===== src/rtl/sae_pkg.sv =====
// Shared types and defaults for the streaming Vigenere-style cipher.
// Characters live in a printable window [CHAR_MIN, CHAR_MAX] of RANGE symbols.
package sae_pkg;

  typedef enum logic [1:0] {
    MODE_IDLE = 2'b00,
    MODE_ENC  = 2'b01,
    MODE_DEC  = 2'b10,
    MODE_RSV  = 2'b11
  } mode_t;

  typedef enum logic {
    ST_IDLE   = 1'b0,
    ST_ACTIVE = 1'b1
  } state_t;

  localparam int unsigned CHAR_MIN_DEF = 32'h20;
  localparam int unsigned CHAR_MAX_DEF = 32'h7E;
  localparam int unsigned RANGE_DEF    = CHAR_MAX_DEF - CHAR_MIN_DEF + 1;

  // Reduces a raw key byte into the symbol range (divisor is a constant).
  function automatic logic [15:0] mod_range(input logic [15:0] value, input logic [15:0] range);
    return value % range;
  endfunction

endpackage


===== src/rtl/sae_fifo.sv =====
// Small synchronous FIFO with first-word-fall-through read, full/empty and count.
// Pushes on a full FIFO are dropped even when a pop happens in the same cycle.
module sae_fifo #(
  parameter int WIDTH = 10,
  parameter int DEPTH = 4
) (
  input  logic                     clk,
  input  logic                     rst_n,
  input  logic                     wr_en,
  input  logic [WIDTH-1:0]         wr_data,
  input  logic                     rd_en,
  output logic [WIDTH-1:0]         rd_data,
  output logic                     full,
  output logic                     empty,
  output logic [$clog2(DEPTH):0]   count
);

  localparam int AW = $clog2(DEPTH);

  logic [WIDTH-1:0] mem [DEPTH];
  logic [AW-1:0]    wr_ptr_reg, rd_ptr_reg;
  logic [AW:0]      count_reg;
  logic             push, pop;

  assign full    = (count_reg == (AW+1)'(DEPTH));
  assign empty   = (count_reg == '0);
  assign count   = count_reg;
  assign push    = wr_en && !full;
  assign pop     = rd_en && !empty;
  assign rd_data = mem[rd_ptr_reg];

  always_ff @(posedge clk) begin
    if (push) mem[wr_ptr_reg] <= wr_data;
  end

  // Power-of-two depth lets the pointers wrap naturally.
  always_ff @(posedge clk or negedge rst_n) begin
    if (!rst_n) begin
      wr_ptr_reg <= '0;
      rd_ptr_reg <= '0;
      count_reg  <= '0;
    end else begin
      if (push) wr_ptr_reg <= wr_ptr_reg + 1'b1;
      if (pop)  rd_ptr_reg <= rd_ptr_reg + 1'b1;
      case ({push, pop})
        2'b10:   count_reg <= count_reg + 1'b1;
        2'b01:   count_reg <= count_reg - 1'b1;
        default: count_reg <= count_reg;
      endcase
    end
  end

endmodule


===== src/rtl/sae_stream_cipher.sv =====
// Streaming cyclic-key cipher over printable characters, one char per beat,
// with per-character error flag and a small output FIFO.
module sae_stream_cipher
  import sae_pkg::*;
#(
  parameter int          DATA_W     = 8,
  parameter int          KEY_LEN    = 4,
  parameter int          FIFO_DEPTH = 4,
  parameter int unsigned CHAR_MIN   = CHAR_MIN_DEF,
  parameter int unsigned CHAR_MAX   = CHAR_MAX_DEF,
  localparam int         KW         = (KEY_LEN > 1) ? $clog2(KEY_LEN) : 1
) (
  input  logic              clk,
  input  logic              rst_n,
  input  logic [1:0]        mode,
  input  logic              key_we,
  input  logic [KW-1:0]     key_idx,
  input  logic [DATA_W-1:0] key_byte,
  output logic              key_busy,
  input  logic              s_valid,
  output logic              s_ready,
  input  logic [DATA_W-1:0] s_data,
  input  logic              s_last,
  output logic              m_valid,
  input  logic              m_ready,
  output logic [DATA_W-1:0] m_data,
  output logic              m_err,
  output logic              m_last
);

  localparam int unsigned RANGE   = CHAR_MAX - CHAR_MIN + 1;
  localparam int          AW      = DATA_W + 1;
  localparam int          CW      = $clog2(FIFO_DEPTH) + 1;
  localparam logic [AW-1:0]     RANGE_W = AW'(RANGE);
  localparam logic [AW-1:0]     CMIN_W  = AW'(CHAR_MIN);
  localparam logic [DATA_W-1:0] CMIN_D  = DATA_W'(CHAR_MIN);
  localparam logic [DATA_W-1:0] CMAX_D  = DATA_W'(CHAR_MAX);

  state_t              state_reg, state_next;
  mode_t               mode_reg, eff_mode;
  logic [KW-1:0]       ptr_reg;
  logic [DATA_W-1:0]   key_reg [KEY_LEN];
  logic [KEY_LEN-1:0]  key_slot_we;
  logic                rdy_en_reg;
  logic                accept, key_wr;
  logic                fifo_full, fifo_empty;
  logic [CW-1:0]       fifo_count;
  logic [DATA_W+1:0]   fifo_rd_data;
  logic [AW-1:0]       x, k, y;
  logic                in_range, err;
  logic [DATA_W-1:0]   res_data;

  assign s_ready  = rdy_en_reg && !fifo_full;
  assign accept   = s_valid && s_ready;
  assign key_busy = (state_reg == ST_ACTIVE);
  assign key_wr   = key_we && !key_busy && !accept;
  // The first beat of a message uses the live mode; later beats the latched copy.
  assign eff_mode = (state_reg == ST_IDLE) ? mode_t'(mode) : mode_reg;

  for (genvar gi = 0; gi < KEY_LEN; gi++) begin : g_key_we
    assign key_slot_we[gi] = key_wr && (key_idx == KW'(gi));
  end

  always_ff @(posedge clk or negedge rst_n) begin
    if (!rst_n) begin
      for (int i = 0; i < KEY_LEN; i++) key_reg[i] <= '0;
    end else begin
      for (int i = 0; i < KEY_LEN; i++)
        if (key_slot_we[i]) key_reg[i] <= key_byte;
    end
  end

  always_comb begin
    x        = {1'b0, s_data} - CMIN_W;
    k        = AW'(mod_range(16'(key_reg[ptr_reg]), 16'(RANGE)));
    in_range = (s_data >= CMIN_D) && (s_data <= CMAX_D);
    err      = !in_range || !((eff_mode == MODE_ENC) || (eff_mode == MODE_DEC));
    if (eff_mode == MODE_ENC) begin
      y = x + k;
      if (y >= RANGE_W) y = y - RANGE_W;
    end else begin
      y = (x >= k) ? (x - k) : (x + RANGE_W - k);
    end
    res_data = err ? '0 : DATA_W'(y + CMIN_W);
  end

  always_comb begin
    state_next = state_reg;
    if (accept) state_next = s_last ? ST_IDLE : ST_ACTIVE;
  end

  always_ff @(posedge clk or negedge rst_n) begin
    if (!rst_n) begin
      state_reg  <= ST_IDLE;
      mode_reg   <= MODE_IDLE;
      ptr_reg    <= '0;
      rdy_en_reg <= 1'b0;
    end else begin
      state_reg  <= state_next;
      rdy_en_reg <= 1'b1;
      if (accept) begin
        if (state_reg == ST_IDLE) mode_reg <= mode_t'(mode);
        if (s_last || (ptr_reg == KW'(KEY_LEN - 1))) ptr_reg <= '0;
        else                                         ptr_reg <= ptr_reg + 1'b1;
      end
    end
  end

  sae_fifo #(
    .WIDTH (DATA_W + 2),
    .DEPTH (FIFO_DEPTH)
  ) u_fifo (
    .clk     (clk),
    .rst_n   (rst_n),
    .wr_en   (accept),
    .wr_data ({s_last, err, res_data}),
    .rd_en   (m_ready),
    .rd_data (fifo_rd_data),
    .full    (fifo_full),
    .empty   (fifo_empty),
    .count   (fifo_count)
  );

  assign m_valid                  = (fifo_count != '0);
  assign {m_last, m_err, m_data}  = fifo_empty ? '0 : fifo_rd_data;

endmodule

===== config.mk =====
export PLATFORM = asap7
export DESIGN_NAME = sae_stream_cipher
export DESIGN_NICKNAME = d
export VERILOG_FILES = /design/src/rtl/sae_pkg.sv /design/src/rtl/sae_fifo.sv /design/src/rtl/sae_stream_cipher.sv
export SDC_FILE = /design/constraint.sdc
export NUM_CORES = 1
export LEC_CHECK = 0
export BUFFER_PORTS_ARGS = -buffer_cell BUFx2_ASAP7_75t_R
export CAP_MARGIN = 20
export CORE_MARGIN = 1.2
export CORE_UTILIZATION = 37
export CORNER = BC
export DETAILED_ROUTE_END_ITERATION = 7
export PLACE_DENSITY = 0.62
export SLEW_MARGIN = 10
export SYNTH_ARGS = -nofsm -noshare
export SYNTH_HDL_FRONTEND = slang
export SYNTH_HIERARCHICAL = 1
export SYNTH_MINIMUM_KEEP_SIZE = 0
export SYNTH_SLANG_ARGS = --single-unit

===== constraint.sdc =====
# times in ps, capacitances in fF
create_clock -name clk -period 781 [get_ports clk]
set_input_delay 156.2 -clock clk [delete_from_list [all_inputs] [get_ports clk]]
set_output_delay 156.2 -clock clk [all_outputs]
set_load 1 [all_outputs]

# Yosys cells after proc, flatten, opt, wreduce, memory -nomap -nowiden

Memory sizes are Yosys's and may differ from the RTL's.
Cells that the tools add are included.

Bitwise operators: 1
Divide/modulo/power cells: 1
Order comparisons: 5
Add/sub/neg operators: 12
Multiplexer cells: 14
Equal/unequal tests: 9
Reduce and logical (&&, ||, !) cells: 24

Operators with widths:

| operator                                                                            | number |
|---|---|
| 8-bit 2-to-1 mux                                                                    | 6 |
| 8-bit binary-select mux with 2-bit select                                           | 1 |
| 8-bit by 7-bit modulo with 16-bit output, second input constant                     | 1 |
| 8-bit subtractor                                                                    | 2 |
| 1-bit logical AND                                                                   | 11 |
| 2-bit == test, second input constant                                                | 5 |
| 10-bit 2-to-1 mux                                                                   | 1 |
| 9-bit adder                                                                         | 1 |
| 9-bit by 7-bit greater-or-equal comparator with 1-bit output, second input constant | 1 |
| 9-bit greater-or-equal comparator                                                   | 1 |
| 8-bit by 6-bit subtractor with 9-bit output, second input constant                  | 1 |
| 8-bit by 6-bit adder with 8-bit output, second input constant                       | 1 |
| 8-bit by 7-bit adder with 8-bit output, second input constant                       | 1 |
| 8-bit by 6-bit greater-or-equal comparator with 1-bit output, second input constant | 1 |
| 8-bit by 7-bit <= comparator with 1-bit output, second input constant               | 1 |
| 8-bit by 7-bit subtractor with 8-bit output, second input constant                  | 1 |
| 2-bit by 1-bit adder with 2-bit output, second input constant                       | 3 |
| 2-bit by 1-bit == test with 1-bit output, second input constant                     | 3 |
| 1-bit zero test                                                                     | 6 |
| 3-bit case mux with 2 select lines                                                  | 1 |
| 2-bit 2-to-1 mux                                                                    | 2 |
| 3-bit by 1-bit adder with 3-bit output, second input constant                       | 1 |
| 3-bit == test, second input constant                                                | 1 |
| 3-bit greater-or-equal comparator, second input constant                            | 1 |
| 8 further kinds                                                                     | 12 |

Bits in registers: 45
Memory bits (writable): 40
Output and inout port bits: 13
Input port bits: 26
Word-level logic and storage cells: 78
Memories kept: 1

Memory list:

| name       | words | bits a word | rd ports | clocked after memory_dff | wr ports | line           | RTL |
|---|---|---|---|---|---|---|---|
| u_fifo.mem | 4     | 10          | 1        | 0                        | 1        | sae_fifo.sv:20 | `logic [WIDTH-1:0] mem [DEPTH];` |

# Depth between registers and ports, before layout

Gate-level depths: netlist of the first run.

Depth in word-level cells: 11
Gate-level depth with buffers: 23
Depth with buffers taken out: 22

# Hierarchy

The synthesis of the first run kept the hierarchy.

Modules (own cells, without submodules):

| module            | cells each | sequential area each (um^2) | instances | area each (um^2) |
|---|---|---|---|---|
| sae_stream_cipher | 484        | 14.405                      | 1         | 62.548 |
| sae_fifo          | 257        | 14.318                      | 1         | 33.417 |

# Least setup slack after synthesis of the first run

No wires, ideal clock.

Path kind: register to register
From: register ptr_reg[0]
To: memory u_fifo.mem[1][6]
Period minus slack after synthesis: 547.2 ps
Data arrival time: 532.0 ps
Cell stages (with the launch flop): 23
Setup slack: 233.8 ps
Library setup time: 15.2 ps
Path buffers: 1
Required time: 765.8 ps
Cell sequence: DFFASRHQNx1 BUFx3 AND2x2 AO211x2 AO22x1 OR5x1 OA21x2 OA21x2 XNOR2x2 INVx1 OA211x2 AO21x1 FAx1 NAND2x1 AO221x1 OA211x2 OAI21x1 NAND2x2 OA211x2 OA211x2 AOI211x1 AND3x1 AO21x1

Cells in the longest elaborated chain, start to end: 11
Elaborated cells between the ends (all ways): 16
Classes of those cells: add/sub (5); div (1); order compare (2); mux (7); bitwise (1)

Ends and longest elaborated chain:

| item                                                                                                                               | line                     | RTL |
|---|---|---|
| from (decl)                                                                                                                        | sae_stream_cipher.sv:41  | `logic [KW-1:0] ptr_reg;` |
| from (signal assigned)                                                                                                             | sae_stream_cipher.sv:104 | `else ptr_reg <= ptr_reg + 1'b1;` |
| 2-bit inverter with 3-bit output (not written as such) *                                                                           | sae_stream_cipher.sv:75  | `k = AW'(mod_range(16'(key_reg[ptr_reg]), 16'(RANGE)));` |
| 8-bit binary-select mux with 2-bit select *                                                                                        | sae_stream_cipher.sv:75  |  |
| 8-bit 2-to-1 mux (not written as such) * (2 in a row)                                                                              | sae_stream_cipher.sv:75  |  |
| 8-bit by 7-bit modulo with 16-bit output *                                                                                         | sae_pkg.sv:23            | `return value % range;` |
| 9-bit adder                                                                                                                        | sae_stream_cipher.sv:79  | `y = x + k;` |
| 8-bit by 7-bit subtractor with 8-bit output / 9-bit by 7-bit greater-or-equal comparator with 1-bit output (equally long branches) | sae_stream_cipher.sv:80  | `if (y >= RANGE_W) y = y - RANGE_W;` |
| 8-bit 2-to-1 mux                                                                                                                   | sae_stream_cipher.sv:80  |  |
| 8-bit 2-to-1 mux *                                                                                                                 | sae_stream_cipher.sv:78  | `if (eff_mode == MODE_ENC) begin` |
| 8-bit by 6-bit adder with 8-bit output *                                                                                           | sae_stream_cipher.sv:84  | `res_data = err ? '0 : DATA_W'(y + CMIN_W);` |
| 8-bit 2-to-1 mux *                                                                                                                 | sae_stream_cipher.sv:84  |  |
| named net res_data[6]                                                                                                              | sae_stream_cipher.sv:51  | `logic [DATA_W-1:0] res_data;` |
| to (decl)                                                                                                                          | sae_fifo.sv:20           |  |

The timed path passes the listed nets; every way through them passes the cells marked *. The select of a mux whose other input is x is not followed.

# Final worst setup path of the first run

From: register ptr_reg[0]
To: memory u_fifo.mem[1][0]

The elaborated chain is that of the path after synthesis.

==> reports/metrics.yaml, run 1 <==
outcome:
  status: "finished clean"
synthesis:
  synthCells: 741
  yosys.area_share.simple: 0.2600
  synth_compound_area_frac: 0.3020
  ys_warn_count: 33
  synth_cell_type_count: 48
  synth_ff_type: "DFFASRHQNx1"
  synth_comb_area_leader: "compound AO/OA/AOI/OAI gates"
  synth.top_cells.by_area: "DFFASRHQNx1 (18%), DFFHQNx1 (12%), NAND2x1 (8.1%)"
  yosysSeqAreaShare: 0.2993
  syn_avg_cell_area_um2: 0.1295
  synth_most_common_cell: "NAND2x1"
  synth_seq_cells: 85
  synth_largest_area_cell: "DFFASRHQNx1"
  yosys.area_share.adder: 0.02325
  async_flop_share: 0.5294
  synth_top_area_frac: 0.1778
  netlist_area_um2: 95.97
  synth_commonest_cells: "NAND2x1 (89), AO21x1 (79), INVx1 (61)"
  synth-xor-area-share: 0.04862
cts:
  cts_tree: "built"
  htreeDepth: 3
  cts_setup_buffers: 0
  cts_root_buf: "BUFx4"
  clk_path_buf_depth: 2
  cts.sinks: 85
  clk_pin_slew_ps: 23
  ctsResizeCount: 0
  cts_made_buffers: 9
  clk_latency_ps: 51
  hold_buffers: 0
final_layout:
  drive_gt1_frac: 0.3399
  largest_register_ffs: 40
  nets: 839
  layoutNonFillerInstCount: 927
  fin_util: 0.4087
  design_area_um2: 104.4
  antenna_cells: 0
  area_growth_pct: 8.811
routing:
  routed_via_density: 7.097
  drc: 0
  vias: 6579
  routed_wl_um: 1804
  drtIter0Drc: 134
  drt_first_pass_iters: 3
  routedWlPerCell_um: 1.946
  ant_nets: 0
worst_setup_path:
  cp_max_fo: 21
  crit_chain: "INVx4 -> AO211x2 -> AO22x2 -> OR4x1 -> AND3x2 -> AO211x2 -> NAND2x1 -> OA211x2 -> AO21x1 -> FAx1 -> NAND2x1 -> AO221x1 -> OA211x2 -> OAI21x1 -> NAND2x2 -> FAx1 -> AND3x1 -> AO21x1 -> AND3x1 -> AO21x2"
  cpPeakStageDelay_ps: 88
  regToRegStartpoint: "ptr_reg[0]"
  cp-endpoint: "u_fifo/mem[1][0]"
  critPathSlowestCell: "DFFASRHQNx1"
  cp_top_family: "compound AO/OA/AOI/OAI gates"
  r2r_cells: 20
  path_class: "reg2reg"
  worst_setup_path_end_kind: "register"
  rrSetupSlack_ps: 173
  cp_data_required_time_ps: 823
  critPathArrivalTime_ps: 650
  crit_cells: 20
  start_kind: "register"
  crit_start: "ptr_reg[0]"
  cp_num_buf_inv: 1
  crit-reg2reg-capture: "u_fifo/mem[1][0]"
grt:
  grt_start_max_net_pins: 46
  grt_util_all_layers: 0.06417
  grt_first_pass_wirelength_um: 2933
  grt_pass1_vias: 6023
  grt.overflow.total: 0
sta:
  timing.setup.tns_ps: 0
  hold_violations: 0
  fin_worst_skew_ps: 4.193
  tightest_slew_ps: 167.7
  final-setup-viol-count: 0
  layout_setup_ws_ps: 173.0
  rsz0062_at_grt: "false"
  relSlewSlack: 0.4759
  hold_slack_ps: 45.42
  fmax_mhz: 1645
  slew_viol_final: 0
  finalCritPeriodShare: 0.7785
  min_period_ps: 608.0
floorplanning:
  die_x_um: 18.50
  die_h_um: 18.50
  core_um2: 255.5
  io_pins: 39
  start_util: 0.3756
  fp.dieArea_um2: 342.4
  fp-row-count: 59
flow_run:
  maxCapViolCount: 0
pwr:
  finalPower_mw: 1.579
  ir_worst_vdd_mv: 4.595
  powerDensity_nw_per_um2: 15130
  p_leak_nw: 58.37
placement:
  place.gp.congestion: 0.5563
  post-place-cells: 911
  dpl_worst_slack_ps: 173.0
  place_area_um2: 101.3
  io_buffer_count: 38
  dp_hpwl_um: 1360
min_path:
  hp-class: "reg2reg"
  whs_path_depth: 2
-- cell families (layout without fill, tap and decap cells) --
kind of cell             after synthesis  in the layout
XOR/XNOR                              29             29
AO/OA/AOI/OAI                        239            239
AND/OR/NAND/NOR                      273            273
adder cells (fa/ha/maj)               12             12
flip-flops                            85             85
other                                  3             50
buffers and inverters                100            121
-- worst min-delay path by stage --
| stage | start | end | slack [ps] |
|---|---|---|---|
| after floorplan | u_fifo/mem[1][2] | u_fifo/mem[1][2] | 44 |
| final | u_fifo/mem[3][4] | u_fifo/mem[3][4] | 45 |
| after CTS | u_fifo/mem[1][4] | u_fifo/mem[1][4] | 46 |
| after detailed placement | u_fifo/mem[1][8] | u_fifo/mem[1][8] | 45 |
| after global placement | u_fifo/mem[1][4] | u_fifo/mem[1][4] | 45 |
| after global routing | u_fifo/mem[1][8] | u_fifo/mem[1][8] | 47 |
-- tightest hold or removal path: cells and delay by family, from the launching register on --
kind	cells	cell delay [ps]
flip-flops	1	41
AND/OR/NAND/NOR	1	7
AO/OA/AOI/OAI	1	11
-- power breakdown --
group          switching [mW]  total, mW  leakage, nW  internal [mW]
Clock                  0.0750      0.129         1.85         0.0541
Combinational           0.542       1.11         45.3          0.572
Sequential             0.0672      0.336         11.2          0.269
-- placed cells by master, fill, tap and decap left out, types with 24 or more instances in the layout --
cell	count
AND2x2	58
AND3x1	29
AO21x1	79
BUFx2	38
DFFASRHQNx1	45
DFFHQNx1	40
INVx1	61
NAND2x1	89
NOR2x1	40
OA211x2	28
OA21x2	55
TIEHIx1	46
XNOR2x2	24
-- routing by layer --
metal	vias up	routed length, um	GRT usage
M2	3709	823	0.1632
M5	0	38	0.01525
M6	0	0	0
M3	211	860	0.1218
M7	-	0	0
M1	2628	-	-
M4	31	82	0.01326
-- layout make-up --
| cell class | instances | area, um^2 |
|---|---|---|
| Tap cell | 118 | 3.441 |
| Fill cell | 1318 | 151.1 |
| Multi-Input combinational cell | 553 | 60.83 |
| Tie cell | 50 | 2.187 |
| Timing Repair Buffer | 40 | 3.178 |
| Clock inverter | 6 | 1.779 |
| Inverter | 65 | 2.931 |
| Sequential cell | 85 | 28.72 |
| Clock buffer | 10 | 1.356 |
(Power assumes the default switching activity.)
==> inputs of run 2 (changes only) <==
--- a/config.mk
+++ b/config.mk
@@ -11,7 +11,7 @@
 export CORE_UTILIZATION = 37
 export CORNER = BC
 export DETAILED_ROUTE_END_ITERATION = 7
-export PLACE_DENSITY = 0.62
+export PLACE_DENSITY = 0.64
 export SLEW_MARGIN = 10
 export SYNTH_ARGS = -nofsm -noshare
 export SYNTH_HDL_FRONTEND = slang
==> constraint.sdc (replaced) <==
# times in ps, capacitances in fF
create_clock -name clk -period 490 [get_ports clk]
set_input_delay 98 -clock clk [delete_from_list [all_inputs] [get_ports clk]]
set_output_delay 98 -clock clk [all_outputs]
set_load 1 [all_outputs]
==> run 2 against run 1 <==
The run now ends with setup timing unresolved. Worst setup slack worse by 200 ps. First-iteration DRC count up 5.2%. Non-clock buffer count up 131. Register-to-register slack worse by 200 ps. Highest routed layer unchanged.
==> reports/metrics.yaml, run 2 (synthesized netlist as in run 1, its figures left out) <==
sta:
  rsz0062_at_grt: "true"
  fmax_mhz: 1927
  layout_setup_ws_ps: -29.07
  min_period_ps: 519.1
  final-setup-viol-count: 28
  slew_viol_final: 0
  hold_slack_ps: 45.63
  finalCritPeriodShare: 1.059
  hold_violations: 0
  relSlewSlack: 0.4969
  fin_worst_skew_ps: 4.905
  tightest_slew_ps: 161.0
routing:
  routed_wl_um: 1869
  drtIter0Drc: 141
  vias: 7023
  drc: 0
  routedWlPerCell_um: 1.767
  drt_first_pass_iters: 4
  ant_nets: 0
  routed_via_density: 6.638
cts:
  cts_made_buffers: 9
  clk_path_buf_depth: 2
  htreeDepth: 3
  cts_root_buf: "BUFx4"
  cts_tree: "built"
  clk_latency_ps: 51
  clk_pin_slew_ps: 24
  cts.sinks: 85
floorplanning:
  die_x_um: 18.50
  die_h_um: 18.50
  start_util: 0.3756
  core_um2: 255.5
  fp-row-count: 59
  fp.dieArea_um2: 342.4
  io_pins: 39
grt:
  grt_util_all_layers: 0.06707
  grt_pass1_vias: 6515
  grt_first_pass_wirelength_um: 3058
  grt_start_max_net_pins: 46
  grt.overflow.total: 0
worst_setup_path:
  start_kind: "register"
  worst_setup_path_end_kind: "register"
  critPathArrivalTime_ps: 570
  r2r_cells: 24
  cp_data_required_time_ps: 541
  cp_max_fo: 16
  path_class: "reg2reg"
  rrSetupSlack_ps: -29
  regToRegStartpoint: "ptr_reg[0]"
  crit-reg2reg-capture: "u_fifo/mem[1][4]"
placement:
  dpl_worst_slack_ps: -42.72
  dp_hpwl_um: 1441
  io_buffer_count: 38
  place.gp.congestion: 0.5601
min_path:
  hold_start: "u_fifo/mem[1][9]"
  whs_path_depth: 2
  whs_endpoint: "u_fifo/mem[1][9]"
  hp-class: "reg2reg"
final_layout:
  nets: 970
  area_growth_pct: 21.09
  final_cell_mix: "BUFx3 (124), NAND2x1 (87), AO21x1 (78)"
  antenna_cells: 0
  drive_gt1_frac: 0.4394
  final_common_cell: "BUFx3"
  fillers: 1276
  largest_register_ffs: 40
pwr:
  powerDensity_nw_per_um2: 25480
  ir_worst_vdd_mv: 10.11
  p_leak_nw: 70.32
outcome:
  violations: "setup timing"
  status: "finished with violations"
flow_run:
  maxCapViolCount: 0
-- run 2: cell count changes in the layout (fill, tap and decap cells not counted), moves of 3 or more --
cell	previous run	this run
AND2x2	58	48
BUFx3	0	124
AND2x4	0	10
INVx6	1	4
BUFx6f	1	9
-- run 2: where the power goes --
part | internal, mW | switching (mW)
clock network | 0.0612 | 0.119
logic | 1.28 | 0.965
registers | 0.429 | 0.104
-- run 2: worst max-delay path, cell delays in order (launching register included) --
cell         delay [ps]
DFFASRHQNx1          52
BUFx6f               20
INVx6                13
AO211x2              22
BUFx6f               13
AO222x2              29
AOI21x1              12
OA21x2               18
OA21x2               18
XNOR2x2              27
INVx2                 8
AND2x4               15
FAx1                 18
NAND2x1              14
OA31x2               22
OA31x2               23
AO21x1               13
AND2x2               15
XNOR2x2              25
AO32x1               24
AO21x2               26
AO221x1              22
OA211x2              31
AND3x1               14
AO21x1               15
-- run 2: per-stage QoR --
stage	std cells	power (mW)	TNS [ps]	util	cell area, um^2
2_1_floorplan	788	2.191	-737.2	-	98.50
3_3_place_gp	1026	2.703	-686.2	0.4381	111.9
3_5_place_dp	1026	2.710	-833.7	0.4381	111.9
4_1_cts	1054	2.952	-447.5	0.4532	115.8
5_1_grt	1058	3.074	-944.6	0.4548	116.2
6_report	1058	2.961	-538.3	0.4548	116.2
-- run 2: metal layers --
layer / share of wire / wire length (um) / global-route usage
M2: 0.43 / 809 / 0.1647
M5: 0.018 / 33 / 0.01337
M4: 0.059 / 110 / 0.01247
M3: 0.49 / 915 / 0.1351
M7: 0 / 0 / 0
M6: 0 / 0 / 0
-- run 2: worst max-delay path by stage --
| stage | startpoint | endpoint | slack, ps |
|---|---|---|---|
| 2_1_floorplan | ptr_reg[0] | u_fifo/mem[1][1] | -45 |
| 3_3_place_gp | ptr_reg[0] | u_fifo/mem[1][6] | -35 |
| 3_5_place_dp | ptr_reg[0] | u_fifo/mem[1][6] | -43 |
| 4_1_cts | ptr_reg[0] | u_fifo/mem[1][1] | -25 |
| 5_1_grt | ptr_reg[0] | u_fifo/mem[1][4] | -42 |
| 6_report | ptr_reg[0] | u_fifo/mem[1][4] | -29 |
-- run 2: layout make-up --
type	count	area, um^2	share of cell area
Tie cell	50	2.187	0.01882
Clock inverter	7	1.443	0.01242
Sequential cell	85	28.72	0.2472
Clock buffer	9	0.9185	0.007905
Tap cell	118	3.441	0.02961
Timing Repair Buffer	171	14.93	0.1285
Inverter	65	2.974	0.02560
Multi-Input combinational cell	553	61.59	0.5300
-- run 2: what timing repair did --
item | 4_1_cts | 5_1_grt
hold buffers | 0 | 0
pin swaps | 13 | 16
setup endpoints to repair | 28 | 28
gates cloned | 1 | 0
setup buffers | 12 | 4
resized for setup | 12 | 1
==> inputs of run 3 (changes only) <==
--- a/config.mk
+++ b/config.mk
@@ -15,6 +15,4 @@
 export SLEW_MARGIN = 10
 export SYNTH_ARGS = -nofsm -noshare
 export SYNTH_HDL_FRONTEND = slang
-export SYNTH_HIERARCHICAL = 1
-export SYNTH_MINIMUM_KEEP_SIZE = 0
 export SYNTH_SLANG_ARGS = --single-unit
==> run 3 against run 2 <==
The flow still finishes with violations (setup timing). Sequential share of layout area fell by 1.0 points. Cell count rose by 0.38%. Via count rose by 5.9%. Critical path depth fell by 1. Global-route usage rose by 0.59 points. Core utilization fell by 0.32 points. Clock skew fell by 1.4 ps. Fmax rose by 0.17%. Non-clock buffer count fell by 5. Largest cell class unchanged. Highest routed layer unchanged.
==> reports/metrics.yaml, run 3 <==
final_layout:
  regArea_um2: 27.56
  area_growth_pct: 19.80
  final_common_cell: "BUFx3"
  layoutNonFillerInstCount: 1062
  drive_gt1_frac: 0.4407
  final_cell_mix: "BUFx3 (116), NAND2x1 (100), OA21x2 (72)"
  antenna_cells: 0
  nets: 975
  multi_input_area_um2: 63.29
  fillers: 1299
  largest_register_ffs: 36
worst_setup_path:
  worst_setup_path_end_kind: "register"
  start_kind: "register"
  cp_data_required_time_ps: 540
  cp_max_fo: 13
  critPathArrivalTime_ps: 568
  path_class: "reg2reg"
cts:
  clk_latency_ps: 50
  cts_tree: "built"
  cts_root_buf: "BUFx4"
  cts_made_buffers: 9
  htreeDepth: 3
  cts.sinks: 81
  hold_buffers: 0
  clk_path_buf_depth: 2
  clk_pin_slew_ps: 20
sta:
  layout_setup_ws_ps: -28.20
  min_period_ps: 518.2
  hold_violations: 0
  fin_worst_skew_ps: 3.532
  relSlewSlack: 0.5132
  finalCritPeriodShare: 1.058
  slew_viol_final: 0
  rsz0062_at_grt: "true"
  fmax_mhz: 1930
  final-setup-viol-count: 28
  tightest_slew_ps: 155.8
synthesis:
  async_flop_share: 0.5556
  synth_largest_area_cell: "DFFASRHQNx1"
  ys_warn_count: 1
  synth_top_area_frac: 0.1759
  synthCells: 759
  syn_avg_cell_area_um2: 0.1278
  synth_ff_type: "DFFASRHQNx1"
  synth_most_common_cell: "NAND2x1"
  synth_seq_cells: 81
  synth.top_cells.by_area: "DFFASRHQNx1 (18%), DFFHQNx1 (11%), NAND2x1 (9.0%)"
  yosysSeqAreaShare: 0.2842
  netlist_area_um2: 96.97
  synth_commonest_cells: "NAND2x1 (100), OA21x2 (72), INVx1 (59)"
  synth_cell_type_count: 50
routing:
  drt_first_pass_iters: 4
  routed_via_density: 7.005
  drc: 0
  routed_wl_um: 2050
  ant_nets: 0
  vias: 7439
  routedWlPerCell_um: 1.930
  drtIter0Drc: 169
floorplanning:
  die_x_um: 18.59
  core_um2: 257.2
  start_util: 0.3770
  io_pins: 39
  fp-row-count: 59
  fp.dieArea_um2: 345.6
  die_h_um: 18.59
grt:
  grt_pass1_vias: 6867
  grt_util_all_layers: 0.07293
  grt_first_pass_wirelength_um: 3338
  grt_start_max_net_pins: 46
  grt.overflow.total: 0
placement:
  io_buffer_count: 37
  place.gp.congestion: 0.5769
  dp_hpwl_um: 1605
  post-place-cells: 1033
min_path:
  hp-class: "reg2reg"
outcome:
  status: "finished with violations"
  violations: "setup timing"
flow_run:
  maxCapViolCount: 0
## run 3: cell types whose count changed in the layout (fill, tap and decap cells not counted), moves of 11 or more
cell     delta
OA21x2     +17
AND3x1     +12
OR4x1      +11
NOR2x1     -15
AO21x1     -39
OA211x2    +16
AND2x2     -16
NAND2x1    +13
## run 3: kinds of logic (layout without fill, tap and decap cells)
group,count (synthesis),in the layout,synth area share
AND/OR/NAND/NOR,287,287,0.2691
AO/OA/AOI/OAI,244,244,0.3094
buffers and inverters,105,245,0.06646
flip-flops,81,81,0.2842
XOR/XNOR,27,27,0.04481
adder cells (fa/ha/maj),13,13,0.02511
other,2,47,0.0009021
## run 3: path summary, 6_finish.rpt
kind                                  start                to  slack, ps  cells past startpoint
setup / recovery                 ptr_reg[0]  u_fifo.mem[1][6]        -28                     23
min in group asynchronous             rst_n       key_reg[21]         70                      1
hold / removal             u_fifo.mem[1][5]  u_fifo.mem[1][5]         36                      1
max in group asynchronous             rst_n   u_fifo.count[0]        381                      1
setup reg to reg                 ptr_reg[0]  u_fifo.mem[1][6]        -28                     23
hold reg to reg            u_fifo.mem[1][5]  u_fifo.mem[1][5]         36                      1
## run 3: routing by layer
metal  share of wire  global-route usage  wire [um]  up-vias
M3              0.53              0.1572       1083      288
M4             0.059             0.01457        121       46
M1                 -                   -          -     2989
M5             0.022             0.01554         45        0
M2              0.39              0.1649        800     4116
M6                 0                   0          0        0
M7                 0                   0          0        -
## run 3: critical path, cell delays in order (launching register included)
cell,delay (ps)
DFFASRHQNx1,53
BUFx6f,21
INVx5,13
AO211x2,29
AOI22x1,17
BUFx3,18
AO211x2,20
AND2x4,16
OA33x2,32
AND3x4,23
OR2x6,18
OR3x1,23
FAx1,24
FAx1,21
FAx1,20
INVx1,12
FAx1,19
XNOR2x2,29
XNOR2x2,21
NAND2x1,5
OA211x2,25
AO211x2,19
OR2x2,17
OA21x2,16
## run 3: per-stage QoR
stage	util	worst slack [ps]	setup TNS [ps]	instance area (um^2)	hold slack [ps]
detailed placement	0.4367	-37.54	-696.2	112.3	35.68
CTS	0.4495	-27.20	-500.1	115.6	35.78
global placement	0.4367	-32.40	-571.3	112.3	35.66
finish	0.4517	-28.20	-591.4	116.2	35.78
floorplan	-	-47.57	-987.4	99.49	34.46
global route	0.4517	-43.82	-994.8	116.2	37.86
## run 3: cell type report
type	instances	share of cell area
multi-input cells	571	0.5448
flip-flops and latches	81	0.2372
repair buffers	166	0.1279
well taps	118	0.02962
inverters	63	0.02472
tie cells	47	0.01770
clock buffers	11	0.01268
clock inverters	5	0.005397
## run 3: what timing repair did
action	CTS	global route
cloned	2	0
pin swaps	18	5
setup buffers	8	1
resized for setup	10	0
endpoints found under the setup margin	28	28
Power of run 3 is left out: the tool's default activity adds up to more than one toggle a clock period on the data nets, which glitch-free logic cannot reach.
